## config.mk

```make
export PLATFORM = ihp-sg13g2
export DESIGN_NAME = fetch_unit
export DESIGN_NICKNAME = d
export VERILOG_FILES = /design/src/rtl/fetch_unit.sv
export SDC_FILE = /design/constraint.sdc
export NUM_CORES = 1
export LEC_CHECK = 0
export BUFFER_PORTS_ARGS = -buffer_cell sg13g2_buf_2
export CORE_MARGIN = 30
export CORE_UTILIZATION = 35
export DETAILED_ROUTE_END_ITERATION = 8
export HOLD_SLACK_MARGIN = 0.06
export PLACE_DENSITY = 0.55
export SETUP_SLACK_MARGIN = 0.02
export SYNTH_ARGS = -nofsm -noshare
export SYNTH_HDL_FRONTEND = slang
export SYNTH_SLANG_ARGS = --single-unit
```

## constraint.sdc

```tcl
create_clock -name clk -period 2.4 [get_ports clk]
set_input_delay 0.12 -clock clk [delete_from_list [all_inputs] [get_ports clk]]
set_output_delay 0.12 -clock clk [all_outputs]
set_load 0.05 [all_outputs]
```

## src/rtl/fetch_unit.sv

```systemverilog
// rtl/fetch_unit.sv - instruction fetch stage: PC, memory handshake, IR and redirects
module fetch_unit #(
    parameter logic [31:0] RESET_PC    = 32'h0000_3000,
    parameter int          ACK_TIMEOUT = 16
) (
    input  logic        clk,
    input  logic        rst,
    input  logic        pc_wr,
    input  logic        br_taken,
    input  logic        jmp_n,
    output logic        im_req,
    output logic [31:0] im_addr,
    input  logic        im_ack,
    input  logic [31:0] im_rdata,
    output logic [31:0] pc,
    output logic [31:0] npc,
    output logic [31:0] ir,
    output logic [5:0]  op,
    output logic [5:0]  funct,
    output logic        nop,
    output logic        fetch_err
);

    localparam int CNT_W = (ACK_TIMEOUT > 1) ? $clog2(ACK_TIMEOUT) : 1;
    localparam logic [CNT_W-1:0] CNT_MAX = CNT_W'(ACK_TIMEOUT - 1);

    typedef enum logic [1:0] {
        S_RST   = 2'd0,
        S_REQ   = 2'd1,
        S_VALID = 2'd2
    } state_t;

    state_t           state;
    state_t           state_nx;
    logic [CNT_W-1:0] cnt;
    logic [CNT_W-1:0] cnt_nx;
    logic [31:0]      pc_nx;
    logic [31:0]      ir_nx;
    logic             nop_nx;
    logic             err_nx;

    logic [31:0] br_off;
    logic [31:0] br_target;
    logic [31:0] jmp_target;
    logic [31:0] next_pc;

    // Pure decodes of registered state; no controller input reaches an output.
    assign npc     = pc + 32'd4;
    assign op      = ir[31:26];
    assign funct   = ir[5:0];
    assign im_req  = (state == S_REQ);
    assign im_addr = pc;

    assign br_off     = {{14{ir[15]}}, ir[15:0], 2'b00};
    assign br_target  = npc + br_off;
    assign jmp_target = {npc[31:28], ir[25:0], 2'b00};

    // Jump outranks branch when both are requested together.
    always_comb begin
        next_pc = npc;
        if (!jmp_n) begin
            next_pc = jmp_target;
        end else if (br_taken) begin
            next_pc = br_target;
        end
    end

    always_comb begin
        state_nx = state;
        cnt_nx   = cnt;
        pc_nx    = pc;
        ir_nx    = ir;
        nop_nx   = nop;
        err_nx   = fetch_err;
        unique case (state)
            S_RST: begin
                cnt_nx   = '0;
                nop_nx   = 1'b1;
                state_nx = S_REQ;
            end
            S_REQ: begin
                nop_nx = 1'b1;
                if (im_ack) begin
                    ir_nx    = im_rdata;
                    nop_nx   = 1'b0;
                    cnt_nx   = '0;
                    state_nx = S_VALID;
                end else if (cnt == CNT_MAX) begin
                    // Counter saturates; the request keeps asserting after the error.
                    err_nx = 1'b1;
                end else begin
                    cnt_nx = cnt + 1'b1;
                end
            end
            S_VALID: begin
                if (pc_wr) begin
                    pc_nx    = next_pc;
                    nop_nx   = 1'b1;
                    state_nx = S_REQ;
                end
            end
            default: begin
                state_nx = S_RST;
                nop_nx   = 1'b1;
            end
        endcase
    end

    always_ff @(posedge clk) begin
        if (rst) begin
            state     <= S_RST;
            cnt       <= '0;
            pc        <= {RESET_PC[31:2], 2'b00};
            ir        <= '0;
            nop       <= 1'b1;
            fetch_err <= 1'b0;
        end else begin
            state     <= state_nx;
            cnt       <= cnt_nx;
            pc        <= {pc_nx[31:2], 2'b00};
            ir        <= ir_nx;
            nop       <= nop_nx;
            fetch_err <= err_nx;
        end
    end

endmodule

```

==> impl_metrics.ini, run 1 <==
[logic_synthesis]
ys.flop_type = dfrbpq_1
syn-cell-area_um2 = 11990
ys_top_cells_by_area = dfrbpq_1 29%, nand2_1 8.5%, buf_1 7.7%, a21oi_1 6.6%, o21ai_1 4.9%
ys_warn_count = 1
synth_seq_cells = 70
synthCells = 983
synth_top_area_share_pct = 28.61
syn_avg_cell_area_um2 = 12.20
ys_seq_area_share_pct = 28.61
synth_top_area_cell = dfrbpq_1
ys_types = 40

[route]
vias = 7546
avgViaCountPerCell = 5.687
drt-wirelength-per-cell_um = 27.87
ant_nets = 0
drt_iter0_drc = 431
wirelength_um = 36980
drc = 0
firstDrtPassIters = 5

[run_status]
violations = max-fanout violations
status = complete, but fails checks

[clock_network]
cts.path.max_buffers = 2
root_buffer = buf_8
cts_tree = built
clk_latency_ps = 300
cts_buffers = 17
clk_pin_slew_worst_paths_ps = 30
cts_sinks = 70
cts_max_level = 4

[sta]
rsz0062_at_grt = true
period_share_pct = 99.74
finalCriticalPeriod_ps = 2394
layout_setup_ws_ps = 6.316
hold_viol_final = 0
relSlewSlack_pct = 85.13
drv_fanout = 1
clock-skew-final_ps = 4.606
setup_viol = 0
worst_slew_pin_slew_ps = 372.9
finalMaxSlewViolations = 0
max_freq_ghz = 0.4178

[cells_and_area]
drive_above_1_share_pct = 19.52
nNetsFinal = 1352
fill_cells = 2143
antenna_cells = 0
final_area_um2 = 15880
area_growth_pct = 32.48
layout.cells.non_filler = 1327

[floorplanning]
start_util_pct = 35.75
dieArea_um2 = 60060
nWellTaps = 0
dieHeight_um = 245.1
die_w_um = 245.1
rows = 48
ioPinCount = 181
core_um2 = 33530

[grt]
grt_max_degree = 17
grt_pass1_vias = 7627
overflow = 0
grt_pass1_wl_um = 54530
antenna_found_initial = 0
grtUsageTotal_pct = 7.920

[setup_path]
path_delay_family = simple AND/OR/NAND/NOR gates
r2r_start = im_addr[4]$_SDFFE_PP0P_
worstPathCellList = and4_1 > nand4_1 > buf_4 > nor4_2 > nand4_1 > nor2_2 > nand3b_1 > nand4_1 > o21ai_1 > buf_2 > mux2_1 > a221oi_1 > a21oi_1
slowest_delay_ps = 230
worstPathRequired_ps = 2570
critical_path_buf_inv_count = 2
endpoint_kind = flip-flop
cp_max_fo = 7
crit_path_top_delay_cell = nand4_1
startpoint = im_addr[4]$_SDFFE_PP0P_
worst_ep_arrival_time_ps = 2560
worstSetupPathType = reg2reg
path_common_cell = nand4_1
critPathLaunchType = flip-flop

[min_path]
hold_start = im_ack
hp-class = in2reg

[power]
power_density_nw_per_um2 = 225.9
total_power_uw = 3587
ir_worst_vdd_uv = 3748
leakage_uw = 1.174

[placed_design]
post-place-ws_ps = -42.69
placed_area_um2 = 14050
port_buffers = 174
dpl.cell_count = 1226
dp_hpwl_um = 30180
gp_congestion = 0.5483

[flow_run]
drv_cap = 0
## kinds of logic (layout without fill, tap and decap cells)
family,count (synthesis),count (layout),share of synthesized area (%)
other,2,76,0.1211
and+or+nand+nor,441,441,32.39
muxes,29,29,4.556
xor gates and xnor gates,36,36,4.359
DFF,70,70,28.61
buffers and inverters,195,465,12.18
AOI/OAI and AO/OA,210,210,17.78
## worst register-to-register path, stage delays in order, from the launching register on
cell and delay (ps):
dfrbpq_2 210, and4_1 220, nand4_1 170, buf_4 150
nor4_2 170, nand4_1 200, nor2_2 100, nand3b_1 110
nand4_1 230, o21ai_1 150, buf_2 130, mux2_1 190
a221oi_1 140, a21oi_1 100
## Yosys cell counts (2+ instances only)
cell	count
and3_1	6
a221oi_1	23
a22oi_1	14
and2_1	20
or3_1	6
dfrbpq_1	70
nand2b_1	12
and3_2	3
mux2_1	28
xnor2_1	30
nand2_1	141
or2_1	14
o21ai_1	65
a21o_1	21
nand2_2	2
nor2b_1	19
nor3_2	2
nor2_2	2
nor4_1	16
or4_1	5
buf_1	128
a21oi_1	87
xor2_1	6
nor2_1	79
buf_4	7
and4_1	7
inv_1	45
nor4_2	3
nor3_1	31
nand3_1	43
buf_2	12
nand4_1	22
nand3b_1	7
## path summary, 6_finish.rpt
kind,endpoint,slack [ps],cells past startpoint
setup / recovery,im_addr[27]$_SDFFE_PP0P_,6,13
hold / removal,state[0]$_SDFFE_PP0P_,100,4
setup reg to reg,im_addr[27]$_SDFFE_PP0P_,6,13
hold reg to reg,nop$_SDFFE_PP1P_,300,2
## report_power, final
part	switching [µW]	internal, µW
clock network	466	1030
logic	286	154
registers	27.1	1620
## what timing repair did
item	4_1_cts	5_1_grt
endpoints found under the hold margin	35	0
pin swaps	5	26
endpoints found under the setup margin	7	23
setup buffers	6	29
gates resized for setup	4	28
hold buffers	36	0
## routing by layer
layer,GRT usage (%),vias to the layer above,wire [µm]
Metal5,0,-,0
Metal1,-,3961,-
Metal2,18.24,3438,18440
Metal3,13.78,147,17640
Metal4,0.09938,0,903
## state kept, by name, indices dropped and copies added (netlist names)
name / count
im_addr: 30
cnt: 4
nop: 1
state: 2
fetch_err: 1
ir: 32
## through the flow
step           hold slack, ps  util, %  TNS [ps]
2_1_floorplan           225.8        -    -792.0
3_3_place_gp            292.3    41.91    -34.39
3_5_place_dp            293.7    41.91    -56.90
4_1_cts                 72.40    46.35         0
5_1_grt                 87.57    47.36     -1385
6_report                101.8    47.36         0
## final cells by class
class	count	area (µm²)	area share [%]
Multi-Input combinational cell	716	7210	45.40
Timing Repair Buffer	387	3569	22.47
Sequential cell	70	3453	21.74
Clock buffer	22	785.6	4.947
Tie cell	76	551.6	3.473
Inverter	46	257.6	1.622
Clock inverter	10	54.43	0.3427
## cell usage in the layout (no fill, tap or decap), types with 7 or more instances in the layout
cell / n
buf_1: 161
buf_16: 16
nand4_1: 22
nand2_1: 140
a21oi_1: 85
or2_1: 14
nor2_2: 9
nor4_2: 9
mux2_1: 28
o21ai_1: 65
and4_1: 7
nand3b_1: 7
xnor2_1: 30
nor4_1: 10
a22oi_1: 14
a221oi_1: 23
and2_1: 20
inv_1: 54
nand2b_1: 12
nor3_1: 28
nand3_1: 43
dlygate4sd3_1: 36
a21o_1: 21
nor2b_1: 19
tiehi: 70
dfrbpq_1: 57
nor2_1: 72
dfrbpq_2: 13
buf_2: 187
Power figures use the tool's default switching activity.
==> run 2: changes to the inputs <==
--- a/config.mk
+++ b/config.mk
@@ -7,10 +7,10 @@
 export LEC_CHECK = 0
 export BUFFER_PORTS_ARGS = -buffer_cell sg13g2_buf_2
 export CORE_MARGIN = 30
-export CORE_UTILIZATION = 35
+export CORE_UTILIZATION = 30
 export DETAILED_ROUTE_END_ITERATION = 8
 export HOLD_SLACK_MARGIN = 0.06
-export PLACE_DENSITY = 0.55
+export PLACE_DENSITY = 0.49
 export SETUP_SLACK_MARGIN = 0.02
 export SYNTH_ARGS = -nofsm -noshare
 export SYNTH_HDL_FRONTEND = slang
==> impl_metrics.ini, run 2 (same netlist as run 1, synthesis figures left out) <==
[grt]
overflow = 0
grt_pass1_vias = 7819
grt_max_degree = 17
grtUsageTotal_pct = 7.426
grt_pass1_wl_um = 56960
antenna_found_initial = 0

[power]
combPwrFrac_pct = 12.3
p_switching_uw = 788.6
power_density_nw_per_um2 = 225.2
pwr-share-seq_pct = 45.8
swShare_pct = 21.97
p_int_uw = 2799
ir_worst_vdd_uv = 21760
clockPowerShare_pct = 41.9
leakage_uw = 1.514

[sta]
max_freq_ghz = 0.4227
relSlewSlack_pct = 87.22
rsz0062_at_grt = true
drv_fanout = 1
whs_ps = 109.4
finalCriticalPeriod_ps = 2366
clock-skew-final_ps = 6.520
hold_viol_final = 0
period_share_pct = 98.58
worst_slew_pin_slew_ps = 320.5
setup_viol = 0
finalMaxSlewViolations = 0

[setup_path]
endpoint_kind = flip-flop
worstPathRequired_ps = 2580
worstSetupPathType = reg2reg
cp_max_fo = 5
worst_ep_arrival_time_ps = 2540
rrSetupSlack_ps = 30
critPathLaunchType = flip-flop

[route]
wirelength_um = 38840
ant_nets = 0
wl_metal4_um = 719
drc = 0
metal3_length_um = 18680
firstDrtPassIters = 4
vias = 7634
drt-wirelength-per-cell_um = 29.01
wl_metal2_um = 19440
avgViaCountPerCell = 5.701
drt_iter0_drc = 397

[cells_and_area]
final_area_um2 = 15940
layout_common_cells = 195 x buf_2, 168 x buf_1, 139 x nand2_1, 85 x a21oi_1, 72 x nor2_1
area_growth_pct = 32.95
drive_above_1_share_pct = 20.09
nNetsFinal = 1365
final_common_cell = buf_2
largest_reg_flops = 32
regMostFlops = ir
antenna_cells = 0
fill_cells = 2600

[placed_design]
port_buffers = 174
placed_area_um2 = 14110
dp_hpwl_um = 31760
gp_congestion = 0.5413

[floorplanning]
start_util_pct = 30.62
dieHeight_um = 259.9
die_w_um = 259.9
dieArea_um2 = 67550
nWellTaps = 0
rows = 52
ioPinCount = 181
core_um2 = 39150

[clock_network]
cts_max_level = 4
cts_buffers = 17
clk_pin_slew_worst_paths_ps = 30
clk_latency_ps = 300
cts_sinks = 70
root_buffer = buf_8
cts.path.max_buffers = 2
cts_tree = built

[min_path]
hp-class = in2reg

[flow_run]
drv_cap = 0

[run_status]
violations = max-fanout violations
status = complete, but fails checks
run 2: power groups by stage:
stage | clock network [µW] | logic (µW) | registers [µW]
floorplan | 0 | 233 | 1700
global placement | 0 | 406 | 1660
detailed placement | 0 | 405 | 1660
CTS | 1540 | 439 | 1640
global route | 1590 | 484 | 1650
finish | 1500 | 440 | 1640
run 2: metal layers:
metal / vias up / global-route usage, % / part of all wire [%]
Metal5: - / 0 / 0.021
Metal4: 2 / 0 / 1.9
Metal3: 128 / 13.00 / 48
Metal2: 3520 / 17.08 / 50
Metal1: 3984 / - / -
run 2: worst paths after layout:
check	from	endpoint	depth (start not counted)
worst max register to register	im_addr[2]$_SDFFE_PP0P_	im_addr[28]$_SDFFE_PP0P_	15
worst min register to register	nop$_SDFFE_PP1P_	nop$_SDFFE_PP1P_	2
worst min-delay path	im_ack	state[0]$_SDFFE_PP0P_	4
worst max-delay path	im_addr[2]$_SDFFE_PP0P_	im_addr[28]$_SDFFE_PP0P_	15
run 2: metrics by stage:
step	utilization [%]	setup TNS, ps	setup slack [ps]	power, µW	cells
floorplan	-	-792.0	-293.3	1929	1057
finish	40.70	0	34.03	3589	1339
CTS	39.69	-14.10	-14.10	3628	1307
detailed placement	36.04	-19.65	-11.26	2065	1238
global placement	36.04	-3.510	-3.510	2064	1238
global route	40.70	-789.4	-116.4	3720	1339
run 2: critical path, cell delays in order (launching register included):
cell	delay, ps
dfrbpq_2	190
nand4_1	100
buf_2	120
nor3_2	170
nand3_1	140
buf_2	130
a221oi_1	230
a21oi_1	140
a21oi_1	100
a22oi_1	100
buf_1	90
and4_2	100
o21ai_1	200
or3_1	160
nand3_1	90
mux2_1	160
run 2: layout make-up:
class / instances / area [µm²] / share of cell area (%)
Multi-Input combinational cell: 716 / 7201 / 45.18
Timing Repair Buffer: 400 / 3642 / 22.85
Sequential cell: 70 / 3453 / 21.66
Clock buffer: 21 / 778.4 / 4.884
Tie cell: 76 / 551.6 / 3.461
Inverter: 46 / 257.6 / 1.617
Clock inverter: 10 / 54.43 / 0.3415
run 2: timing repair:
item                       CTS  global route
hold buffers                33             0
gates resized for setup      7            28
setup buffers                5            34
setup endpoints to repair   12            23
pin swaps                   10            46
hold endpoints to repair    34             0
